## config.mk

```make
export PLATFORM = ihp-sg13g2
export DESIGN_NAME = time_set_ctrl
export DESIGN_NICKNAME = d
export VERILOG_FILES = /design/src/rtl/time_set_ctrl.sv
export SDC_FILE = /design/constraint.sdc
export NUM_CORES = 1
export LEC_CHECK = 0
export ABC_AREA = 1
export BUFFER_PORTS_ARGS = -buffer_cell sg13g2_buf_1
export CORE_MARGIN = 22
export CORE_UTILIZATION = 39
export DETAILED_ROUTE_END_ITERATION = 12
export SLEW_MARGIN = 20
export SYNTH_ARGS = -nofsm -noshare
export SYNTH_HDL_FRONTEND = slang
export SYNTH_SLANG_ARGS = --single-unit
```

## constraint.sdc

```tcl
create_clock -name clk -period 2.2 [get_ports clk]
set_input_delay 0.11 -clock clk [delete_from_list [all_inputs] [get_ports clk]]
set_output_delay 0.11 -clock clk [all_outputs]
set_load 0.05 [all_outputs]
```

## src/rtl/time_set_ctrl.sv

```systemverilog
// Front-panel key controller: debounces KEY inputs, sequences RUN/SET_HOUR/SET_MIN,
// emits registered single-cycle field pulses with auto-repeat, idle timeout and blink.
module time_set_ctrl #(
  parameter int DEB_CYCLES     = 1000000,
  parameter int HOLD_CYCLES    = 25000000,
  parameter int REPEAT_CYCLES  = 5000000,
  parameter int BLINK_CYCLES   = 12500000,
  parameter int TIMEOUT_CYCLES = 500000000,
  parameter int CNT_W          = 29
) (
  input  logic       clk,
  input  logic       reset,
  input  logic       key_mode,
  input  logic       key_up,
  input  logic       key_down,
  output logic       run_en,
  output logic       hour_add,
  output logic       hour_reduce,
  output logic       min_add,
  output logic       min_reduce,
  output logic       sec_clear,
  output logic       blink_hour,
  output logic       blink_min,
  output logic [1:0] mode_state
);

  typedef enum logic [1:0] {
    RUN      = 2'd0,
    SET_HOUR = 2'd1,
    SET_MIN  = 2'd2
  } state_t;

  localparam logic [CNT_W-1:0] CNT_ONE     = CNT_W'(1);
  localparam logic [CNT_W-1:0] DEB_LAST    = CNT_W'(DEB_CYCLES - 1);
  localparam logic [CNT_W-1:0] HOLD_LAST   = CNT_W'(HOLD_CYCLES);
  localparam logic [CNT_W-1:0] HOLD_RELOAD = CNT_W'(HOLD_CYCLES - REPEAT_CYCLES + 1);
  localparam logic [CNT_W-1:0] BLINK_LAST  = CNT_W'(BLINK_CYCLES - 1);
  localparam logic [CNT_W-1:0] TMO_LAST    = CNT_W'(TIMEOUT_CYCLES - 1);

  // Key index: 0 = mode, 1 = up, 2 = down. All raw levels are active-low.
  logic [2:0]       raw;
  logic [2:0]       sync1;
  logic [2:0]       sync2;
  logic [2:0]       deb_lvl;
  logic [2:0]       armed;
  logic [2:0]       press;
  logic [CNT_W-1:0] deb_cnt [3];

  state_t           state;
  state_t           state_nxt;
  logic [CNT_W-1:0] hold_cnt;
  logic [CNT_W-1:0] idle_cnt;
  logic [CNT_W-1:0] blink_cnt;
  logic             blink_tog;

  logic             up_p;
  logic             dn_p;
  logic             in_set;
  logic             single;
  logic             rep;
  logic             any_evt;
  logic             inc;
  logic             dec;
  logic             clr_sec;
  logic             state_chg;

  assign raw = {key_down, key_up, key_mode};

  // Synchronizers reset to "pressed" so a key held through reset never looks like a
  // fresh press; a key only arms once it has been seen released.
  always_ff @(posedge clk) begin
    if (!reset) begin
      sync1   <= 3'b000;
      sync2   <= 3'b000;
      deb_lvl <= 3'b111;
      armed   <= 3'b000;
      press   <= 3'b000;
      for (int i = 0; i < 3; i++) deb_cnt[i] <= '0;
    end else begin
      sync1 <= raw;
      sync2 <= sync1;
      for (int i = 0; i < 3; i++) begin
        press[i] <= 1'b0;
        if (sync2[i] == deb_lvl[i]) begin
          deb_cnt[i] <= '0;
        end else if (deb_cnt[i] == DEB_LAST) begin
          deb_cnt[i] <= '0;
          deb_lvl[i] <= sync2[i];
          press[i]   <= armed[i] & ~sync2[i];
        end else begin
          deb_cnt[i] <= deb_cnt[i] + CNT_ONE;
        end
        if (deb_lvl[i] && sync2[i]) armed[i] <= 1'b1;
      end
    end
  end

  assign up_p = ~deb_lvl[1];
  assign dn_p = ~deb_lvl[2];

  always_comb begin
    state_nxt = state;
    inc       = 1'b0;
    dec       = 1'b0;
    clr_sec   = 1'b0;
    in_set    = (state != RUN);
    single    = up_p ^ dn_p;
    rep       = in_set && single && (hold_cnt == HOLD_LAST);
    any_evt   = (|press) || rep;
    if (press[0]) begin
      case (state)
        RUN:      state_nxt = SET_HOUR;
        SET_HOUR: state_nxt = SET_MIN;
        SET_MIN: begin
          state_nxt = RUN;
          clr_sec   = 1'b1;
        end
        default:  state_nxt = RUN;
      endcase
    end else if (in_set) begin
      // A press while the other key is down means both are held: suppressed.
      inc = (press[1] && !dn_p) || (rep && up_p);
      dec = (press[2] && !up_p) || (rep && dn_p);
      if (!any_evt && idle_cnt == TMO_LAST) state_nxt = RUN;
    end
    state_chg = (state_nxt != state);
  end

  always_ff @(posedge clk) begin
    if (!reset) begin
      state       <= RUN;
      hold_cnt    <= '0;
      idle_cnt    <= '0;
      blink_cnt   <= '0;
      blink_tog   <= 1'b0;
      hour_add    <= 1'b0;
      hour_reduce <= 1'b0;
      min_add     <= 1'b0;
      min_reduce  <= 1'b0;
      sec_clear   <= 1'b0;
    end else begin
      state       <= state_nxt;
      hour_add    <= inc && (state == SET_HOUR);
      hour_reduce <= dec && (state == SET_HOUR);
      min_add     <= inc && (state == SET_MIN);
      min_reduce  <= dec && (state == SET_MIN);
      sec_clear   <= clr_sec;

      // Hold timer restarts at 1 on an accepted press; repeats reload it so the
      // next repeat lands REPEAT_CYCLES later.
      if (!in_set || state_chg || (up_p && dn_p)) begin
        hold_cnt <= '0;
      end else if ((press[1] && !dn_p) || (press[2] && !up_p)) begin
        hold_cnt <= CNT_ONE;
      end else if (!single) begin
        hold_cnt <= '0;
      end else if (hold_cnt == HOLD_LAST) begin
        hold_cnt <= HOLD_RELOAD;
      end else if (hold_cnt != '0) begin
        hold_cnt <= hold_cnt + CNT_ONE;
      end

      if (!in_set || state_chg || any_evt) idle_cnt <= '0;
      else                                 idle_cnt <= idle_cnt + CNT_ONE;

      if (state_chg || inc || dec) begin
        blink_cnt <= '0;
        blink_tog <= 1'b0;
      end else if (blink_cnt == BLINK_LAST) begin
        blink_cnt <= '0;
        blink_tog <= ~blink_tog;
      end else begin
        blink_cnt <= blink_cnt + CNT_ONE;
      end
    end
  end

  assign run_en     = (state == RUN);
  assign mode_state = state;
  assign blink_hour = blink_tog && (state == SET_HOUR);
  assign blink_min  = blink_tog && (state == SET_MIN);

endmodule

```

==> results of run 1 <==
-- placed cells by master (no fill, tap or decap), types with 16 or more instances in the layout --
master,synthesis,final
nor4_1,24,23
nand4_1,33,33
tiehi,1,197
buf_16,0,16
a21oi_1,28,28
nand2_1,105,103
nor2_1,207,205
dfrbpq_1,197,197
o21ai_1,17,17
nor3_1,171,169
nand3_1,37,37
buf_8,0,33
buf_1,26,93
inv_1,172,177
-- worst reg2reg max path, delay by kind of cell (launching register included) --
| family | cells | stage delay (ns) |
|---|---|---|
| simple gates | 13 | 1.71 |
| flops | 1 | 0.19 |
-- worst paths after layout --
path	startpoint	end	slack, ns	depth (start not counted)
max reg2reg	deb_cnt[0][0]	deb_cnt[0][28]	0.17	13
min	reset	armed[0]	0.07	3
max	deb_cnt[0][0]	deb_cnt[0][28]	0.17	13
min reg2reg	deb_cnt[2][0]	deb_cnt[2][0]	0.26	1
-- metrics by stage --
step,hold slack [ns],instance area [µm²]
2_1_floorplan,0.1931,18490
3_3_place_gp,0.2548,18710
3_5_place_dp,0.2558,18710
4_1_cts,0.05894,20340
5_1_grt,0.07095,20700
6_report,0.06702,20700
-- power breakdown --
| group | switching (mW) | internal (mW) |
|---|---|---|
| combinational | 0.0789 | 0.0235 |
| sequential | 0.00773 | 4.87 |
| clock | 1.05 | 2.16 |
| total | 1.14 | 7.05 |
-- kinds of logic (layout without fill, tap and decap cells) --
group                  count (synthesis)  after routing  synth area share
other                                  1            197         0.0004252
flip-flops                           197            197            0.5654
XOR/XNOR                              10             10          0.008503
buffers and inverters                198            329           0.06590
AO/OA/AOI/OAI                         47             47           0.02551
AND/OR/NAND/NOR                      658            658            0.3343
-- timing repair --
action	CTS	global route
hold endpoints to repair	3	0
setup endpoints to repair	0	39
resized for setup	0	10
hold buffers	6	0
setup buffers	0	41
-- final cells by class --
type | instances | area (µm²)
clock buffers | 49 | 1504
clock inverters | 5 | 27.22
fillers | 2590 | 22710
inverters | 172 | 936.2
multi-input cells | 715 | 6338
flip-flops and latches | 197 | 9651
tie cells | 197 | 1430
repair buffers | 103 | 814.7
-- routing by layer --
layer,up-vias,routed length (µm),GRT usage
Metal5,-,4,0
Metal1,4229,-,-
Metal3,53,9543,0.07813
Metal4,2,218,0
Metal2,3014,13830,0.1234
-- flip-flops by register name, indices dropped and copies added (netlist names), 29 cells and up --
register and cells:
blink_cnt 29, deb_cnt 87, hold_cnt 29, idle_cnt 29
==> flow_metrics.py, run 1 <==
metrics = {
    "cts": {
        "cts.sink_count": 197,
        "cts_tree": "built",
        "cts_root_buf": "buf_8",
        "clk_latency_ns": 0.37,
        "path_clk_slew_ns": 0.03,
        "clockBufferDepth": 3,
        "htreeDepth": 5,
        "cts-buffers-inserted": 49,
    },
    "timing": {
        "slew_headroom": 0.8547,
        "rsz0062_at_grt": "true",
        "clock-skew-final_ns": 0.005655,
        "min_period_over_period": 0.9249,
        "fin_ws_ns": 0.1652,
        "hold_viol_final": 0,
        "tightest_slew_ns": 0.3643,
        "setup_tns_ns": 0,
        "fmax_ghz": 0.4914,
        "fanout_violations": 1,
        "setup_viol": 0,
        "post-route-min-period_ns": 2.035,
        "final_max_slew_viol_count": 0,
    },
    "synth": {
        "synth-seq-area-share": 0.5654,
        "ys_top_cells_by_area": "dfrbpq_1, nor3_1, nor2_1",
        "synthTopCellsByCount": "nor2_1, dfrbpq_1, inv_1",
        "synth_largest_area_cell": "dfrbpq_1",
        "yosysWarnings": 1,
        "synth_top_area_frac": 0.5654,
        "ys_ff_latch": 197,
        "synth_ff_type": "dfrbpq_1",
        "synth_most_common_cell": "nor2_1",
        "syn_avg_cell_area_um2": 15.36,
        "syn_area_um2": 17070,
        "synth.distinct_cells": 30,
        "syn_inst": 1111,
    },
    "setup_path": {
        "crit_path_max_fanout": 4,
        "crit_required_ns": 2.45,
        "cp.buffers_inverters": 0,
        "crit_slowest_cell": "nand4_1",
        "startpoint_type": "register",
        "crit_type": "register to register",
        "cpMostUsedCell": "nor3_2",
        "cp_cell_sequence": "nand2_1 > nor3_2 > nand4_1 > nor3_2 > nand4_1 > nor3_2 > nand3_1 > nor3_2 > nand3_1 > nor3_2 > nand2_1 > nand2_1 > nor2b_1",
        "crit_arrival_ns": 2.28,
        "crit_family": "simple AND/OR/NAND/NOR gates",
        "max_stage_delay_ns": 0.21,
        "crit_path_end_kind": "register",
    },
    "placement": {
        "dpl.cell_count": 1337,
        "routabilityCongestion": 0.4531,
        "hpwl_um": 17540,
        "place_ws_ns": 0.08044,
        "port_buffers": 14,
    },
    "status": {
        "outcome": "complete, but fails checks",
        "violations": "fanout limit",
    },
    "route": {
        "wire_per_inst_um": 16.41,
        "drc": 0,
        "finalWirelength_um": 23600,
        "drtIter0Drc": 239,
        "viasPerCell": 5.075,
        "vias": 7298,
        "ant_nets": 0,
        "firstDrtPassIters": 4,
    },
    "cells_and_area": {
        "fin_nets": 1440,
        "stdcell_count": 1438,
        "postLayoutCoreUtil": 0.4769,
        "area_growth_pct": 21.27,
        "antenna_cells": 0,
        "drive_gt1_frac": 0.06467,
    },
    "grt": {
        "grt_pass1_wl_um": 39450,
        "grtUsageTotal": 0.04918,
        "grt_start_max_net_pins": 17,
        "overflow": 0,
        "antenna_found_initial": 0,
        "grt_pass1_vias": 7302,
    },
    "pwr": {
        "power.total_mw": 8.194,
        "max-vdd-ir-drop_mv": 11.12,
        "powerDensity_nw_per_um2": 395.8,
        "p_leak_nw": 1495,
    },
    "floorplan": {
        "core_um2": 43410,
        "start_util": 0.3932,
        "dieArea_um2": 64120,
        "rows": 55,
        "fp.dieH_um": 253.2,
        "tap_cells": 0,
        "io_pins": 15,
        "die_w_um": 253.2,
    },
    "job": {
        "drv_cap": 0,
    },
    "min_path": {
        "hold_class": "primary input to register",
    },
}
Power figures use the tool's default switching activity.
==> run 2: changes to the inputs <==
- CTS_CLUSTER_SIZE: not set -> 5
- GPL_TIMING_DRIVEN: not set -> 0
- SLEW_MARGIN: 20 -> not set
==> run 2 against run 1 <==
The flow still finishes with violations (fanout limit). Combinational power grew 8%. Register-to-register slack lost 0.07 ns. Clock-buffer cell count is the same. Maximum frequency shrank 3.3%. Via count grew 4.7%. Non-clock buffer count grew 53. Die area is the same. First-iteration DRC count grew 23%. Routed wire length grew 7.8%.
==> flow_metrics.py, run 2 (synthesis results as in run 1) <==
metrics = {
    "status": {
        "outcome": "complete, but fails checks",
        "violations": "fanout limit",
    },
    "timing": {
        "setup_viol": 0,
        "rsz0062_at_grt": "true",
        "clock-skew-final_ns": 0.008727,
        "setup_tns_ns": 0,
        "hold_viol_final": 0,
        "final_max_slew_viol_count": 0,
        "post-route-min-period_ns": 2.105,
        "fmax_ghz": 0.4751,
        "fanout_violations": 1,
        "slew_headroom": 0.8765,
        "min_period_over_period": 0.9566,
        "tightest_slew_ns": 0.3097,
        "fin_ws_ns": 0.09540,
    },
    "grt": {
        "grt_pass1_vias": 7425,
        "overflow": 0,
        "grtUsageTotal": 0.05189,
        "antenna_found_initial": 0,
        "grt_start_max_net_pins": 17,
        "grt_pass1_wl_um": 41580,
    },
    "cells_and_area": {
        "area_growth_pct": 24.42,
        "regArea_um2": 9663,
        "top_register": "deb_cnt",
        "drive_gt1_frac": 0.09121,
        "multiInputGateArea_um2": 6474,
        "postLayoutCoreUtil": 0.4892,
        "final_cell_mix": "nor2_1, tiehi, dfrbpq_1",
        "antenna_cells": 0,
        "final_common_cell": "nor2_1",
        "fillers": 2548,
        "fin_nets": 1493,
        "largest_register_ff_count": 87,
    },
    "setup_path": {
        "crit_arrival_ns": 2.35,
        "startpoint_type": "register",
        "crit_type": "register to register",
        "crit_path_max_fanout": 4,
        "crit_path_end_kind": "register",
        "crit_required_ns": 2.45,
    },
    "placement": {
        "place_ws_ns": -0.1879,
        "routabilityCongestion": 0.4531,
        "hpwl_um": 18350,
        "port_buffers": 14,
    },
    "pwr": {
        "p_comb_frac": 0.013,
        "p_leak_nw": 1473,
        "max-vdd-ir-drop_mv": 15.38,
        "p_clk_frac": 0.393,
        "seqPwrFrac": 0.594,
        "sw_frac_of_total": 0.1408,
        "p_int_mw": 7.059,
        "powerDensity_nw_per_um2": 386.9,
        "switching_power_mw": 1.157,
    },
    "cts": {
        "htreeDepth": 5,
        "cts-buffers-inserted": 49,
        "cts_tree": "built",
        "path_clk_slew_ns": 0.03,
        "cts.sink_count": 197,
        "clk_latency_ns": 0.37,
        "clockBufferDepth": 3,
        "cts_root_buf": "buf_8",
    },
    "route": {
        "metal2_length_um": 15320,
        "firstDrtPassIters": 4,
        "ant_nets": 0,
        "drtIter0Drc": 293,
        "finalWirelength_um": 25440,
        "viasPerCell": 5.126,
        "drc": 0,
        "metal4_length_um": 439,
        "wire_per_inst_um": 17.07,
        "metal3_length_um": 9688,
        "vias": 7643,
    },
    "floorplan": {
        "tap_cells": 0,
        "core_um2": 43410,
        "die_w_um": 253.2,
        "io_pins": 15,
        "start_util": 0.3932,
        "rows": 55,
        "fp.dieH_um": 253.2,
        "dieArea_um2": 64120,
    },
    "job": {
        "drv_cap": 0,
    },
    "min_path": {
        "hold_class": "primary input to register",
    },
}
==> run 2: cell count changes in the layout (fill, tap and decap cells not counted), moves of 5 or more <==
cell,before,now
buf_1,93,141
buf_2,3,8
dfrbpq_1,197,190
dfrbpq_2,0,7
nand2_1,103,93
nand2_2,6,16
nor3_1,169,161
nor3_2,15,23
==> run 2: repair_timing <==
action	4_1_cts	5_1_grt
resized for setup	13	42
setup buffers	23	74
hold buffers	3	0
setup endpoints to repair	46	75
pin swaps	15	51
endpoints found under the hold margin	3	0
==> run 2: area by class of cell <==
type	instances	share of cell area
clock inverters	5	0.001282
plain buffers	26	0.008971
inverters	172	0.04408
clock buffers	49	0.07082
flip-flops and latches	197	0.4550
tie cells	197	0.06732
repair buffers	130	0.04767
multi-input cells	715	0.3048
==> run 2: path summary, 6_finish.rpt <==
path	startpoint	endpoint	depth (start not counted)	slack, ns
hold / removal	reset	deb_lvl[2]	3	0.04
setup reg to reg	deb_cnt[0][0]	deb_cnt[0][28]	13	0.1
hold reg to reg	blink_cnt[0]	blink_cnt[0]	1	0.26
setup / recovery	deb_cnt[0][0]	deb_cnt[0][28]	13	0.1
==> run 2: stage by stage <==
stage               area (µm²)  hold WS (ns)  total power [mW]  cells
finish                   21240       0.04453             8.217   1491
floorplan                18490        0.1931             4.988   1307
CTS                      20530       0.05513             8.258   1417
global placement         18590        0.2571             5.006   1321
detailed placement       18710        0.2553             5.014   1337
global route             21240       0.05758             8.435   1491
==> run 2: per-layer routing <==
layer | up-vias | share of wire | global-route usage
Metal3 | 95 | 0.38 | 0.07655
Metal4 | 0 | 0.017 | 0
Metal1 | 4335 | - | -
Metal2 | 3213 | 0.60 | 0.1378
Metal5 | - | 0 | 0
==> run 2: power by group through the flow <==
stage          combinational (mW)  clock [mW]  sequential [mW]
2_1_floorplan              0.0733           0             4.91
4_1_cts                     0.101        3.28             4.87
3_3_place_gp               0.0896           0             4.92
6_report                    0.110        3.23             4.88
3_5_place_dp               0.0966           0             4.92
5_1_grt                     0.129        3.43             4.87
==> run 2: worst max-delay path, cell delays in order, from the launching register on <==
cell      delay (ns)
dfrbpq_2        0.19
nand2_2         0.07
nor3_2          0.12
nand4_1         0.19
nor3_2          0.18
nand4_1         0.19
nor3_2          0.16
nand3_1         0.18
nor3_2          0.17
nand3_1         0.14
nor3_2          0.17
nand2_1         0.09
nand2_1         0.04
nor2b_2         0.09
==> run 3: changes to the inputs <==
- ABC_CLOCK_PERIOD_IN_PS: not set -> 2300
- clock period: 2.2 -> 2.3 ns (I/O delays scaled with it)
==> run 3 against run 2 <==
The flow still finishes with violations (fanout limit). Highest routed layer unchanged. Sequential share of layout area grew 0.22 points. Setup slack gained 0.0082 ns. Routed wire length is 0.92% lower.
==> flow_metrics.py, run 3 (synthesis results as in run 1) <==
metrics = {
    "status": {
        "outcome": "complete, but fails checks",
        "violations": "fanout limit",
    },
    "cells_and_area": {
        "final_common_cell": "nor2_1",
        "multiInputGateArea_um2": 6410,
        "largest_register_ff_count": 87,
        "stdcell_area_um2": 21130,
        "fillers": 2567,
        "drive_gt1_frac": 0.08277,
        "top_register": "deb_cnt",
        "fin_nets": 1488,
        "antenna_cells": 0,
        "stdcell_count": 1486,
        "area_growth_pct": 23.79,
        "final_cell_mix": "nor2_1, tiehi, dfrbpq_1",
        "regArea_um2": 9662,
    },
    "floorplan": {
        "io_pins": 15,
        "tap_cells": 0,
        "die_w_um": 253.2,
        "start_util": 0.3932,
        "core_um2": 43410,
        "fp.dieH_um": 253.2,
        "rows": 55,
        "dieArea_um2": 64120,
    },
    "timing": {
        "post-route-min-period_ns": 2.196,
        "fmax_ghz": 0.4553,
        "tightest_slew_ns": 0.4120,
        "slew_headroom": 0.8357,
        "hold_ws_ns": 0.05111,
        "clock-skew-final_ns": 0.008820,
        "min_period_over_period": 0.9550,
        "fanout_violations": 1,
        "setup_viol": 0,
        "final_max_slew_viol_count": 0,
        "hold_viol_final": 0,
        "fin_ws_ns": 0.1036,
    },
    "placement": {
        "place_ws_ns": -0.08790,
        "port_buffers": 14,
        "routabilityCongestion": 0.4531,
        "dpl.cell_count": 1337,
        "hpwl_um": 18350,
        "placed_area_um2": 18710,
    },
    "pwr": {
        "sw_frac_of_total": 0.1402,
        "p_clk_frac": 0.393,
        "switching_power_mw": 1.101,
        "max-vdd-ir-drop_mv": 14.75,
        "powerDensity_nw_per_um2": 371.6,
        "p_comb_frac": 0.013,
        "seqPwrFrac": 0.594,
        "p_int_mw": 6.749,
        "p_leak_nw": 1477,
    },
    "cts": {
        "path_clk_slew_ns": 0.03,
        "cts_root_buf": "buf_8",
        "clk_latency_ns": 0.37,
        "htreeDepth": 5,
        "cts_tree": "built",
        "cts.sink_count": 197,
        "clockBufferDepth": 3,
        "cts-buffers-inserted": 49,
    },
    "min_path": {
        "holdPathStages": 3,
        "holdPathEnd": "deb_lvl[2]",
        "worstHoldStart": "reset",
        "hold_class": "primary input to register",
    },
    "grt": {
        "grt_start_max_net_pins": 17,
        "grtUsageTotal": 0.05143,
        "grt_pass1_vias": 7380,
        "overflow": 0,
        "antenna_found_initial": 0,
        "grt_pass1_wl_um": 41220,
    },
    "route": {
        "drtIter0Drc": 320,
        "firstDrtPassIters": 4,
        "drc": 0,
        "viasPerCell": 5.112,
        "finalWirelength_um": 25210,
        "wire_per_inst_um": 16.97,
        "ant_nets": 0,
        "vias": 7596,
    },
    "setup_path": {
        "startpoint_type": "register",
        "r2r-start": "deb_cnt[0][0]",
        "crit_slowest_cell": "nand3_1",
        "rr_endpoint": "deb_cnt[0][28]",
        "ff2ff_setup_slack_ns": 0.10,
        "crit_path_max_fanout": 4,
        "cp_cell_sequence": "nand2_2 > nor3_2 > nand4_1 > nor3_2 > nand4_1 > buf_2 > nor3_2 > nand3_1 > nor3_2 > nand3_1 > nor3_2 > buf_1 > nand3_1 > nand2_1 > nor2b_1",
        "crit_path_end_kind": "register",
        "cpMostUsedCell": "nor3_2",
        "crit_arrival_ns": 2.45,
        "reg2reg_depth": 15,
        "max_stage_delay_ns": 0.21,
        "crit_required_ns": 2.55,
        "crit_type": "register to register",
    },
    "job": {
        "drv_cap": 0,
    },
}
-- run 3: cell count changes in the layout (fill, tap and decap cells not counted), moves of 2 or more --
cell | previous run | this run
buf_1 | 141 | 136
nand2_1 | 93 | 98
nand2_2 | 16 | 11
nor3_1 | 161 | 165
nor3_2 | 23 | 19
nor2_1 | 201 | 203
nor2_2 | 10 | 8
-- run 3: how the worst max path moves through the flow --
| stage | from | to | slack, ns |
|---|---|---|---|
| floorplan | deb_cnt[1][0] | deb_cnt[1][28] | 0.34 |
| global placement | hold_cnt[6] | hold_cnt[28] | 0.01 |
| detailed placement | deb_cnt[1][0] | deb_cnt[1][28] | -0.09 |
| CTS | deb_cnt[1][0] | deb_cnt[1][28] | -0.03 |
| global route | idle_cnt[0] | idle_cnt[25] | -0.06 |
| finish | deb_cnt[0][0] | deb_cnt[0][28] | 0.10 |
-- run 3: critical path, delay by kind of cell (launching register included) --
family,cells,cell delay (ns)
simple gates,13,1.66
buf+inv,2,0.23
flops,1,0.19
-- run 3: final cells by class --
cell class / instances / share of cell area
Buffer: 26 / 0.009016
Clock buffer: 49 / 0.07118
Clock inverter: 5 / 0.001288
Inverter: 172 / 0.04431
Multi-Input combinational cell: 715 / 0.3034
Sequential cell: 197 / 0.4572
Tie cell: 197 / 0.06766
Timing Repair Buffer: 125 / 0.04594
-- run 3: what timing repair did --
action / CTS / global route
setup buffers: 8 / 84
pin swaps: 6 / 42
resized for setup: 3 / 36
hold buffers: 3 / 0
endpoints found under the hold margin: 3 / 0
endpoints found under the setup margin: 12 / 58
-- run 3: power groups by stage --
stage	sequential (mW)	combinational, mW	clock (mW)
after floorplan	4.70	0.0701	0
after global routing	4.66	0.119	3.28
after CTS	4.66	0.0959	3.14
after global placement	4.70	0.0857	0
final	4.66	0.101	3.09
after detailed placement	4.70	0.0924	0
-- run 3: routing by layer --
| layer | up-vias | global-route usage | share of wire | wire (µm) |
|---|---|---|---|---|
| Metal1 | 4329 | - | - | - |
| Metal2 | 3151 | 0.1361 | 0.59 | 14950 |
| Metal4 | 0 | 0 | 0.023 | 575 |
| Metal3 | 116 | 0.07624 | 0.38 | 9686 |
| Metal5 | - | 0 | 0 | 0 |
-- run 3: stage by stage --
stage / utilization / power [mW] / TNS (ns)
2_1_floorplan: - / 4.771 / 0
3_3_place_gp: 0.4283 / 4.788 / 0
3_5_place_dp: 0.4310 / 4.796 / -0.2276
4_1_cts: 0.4693 / 7.898 / -0.02768
5_1_grt: 0.4868 / 8.064 / -0.2317
6_report: 0.4868 / 7.851 / 0
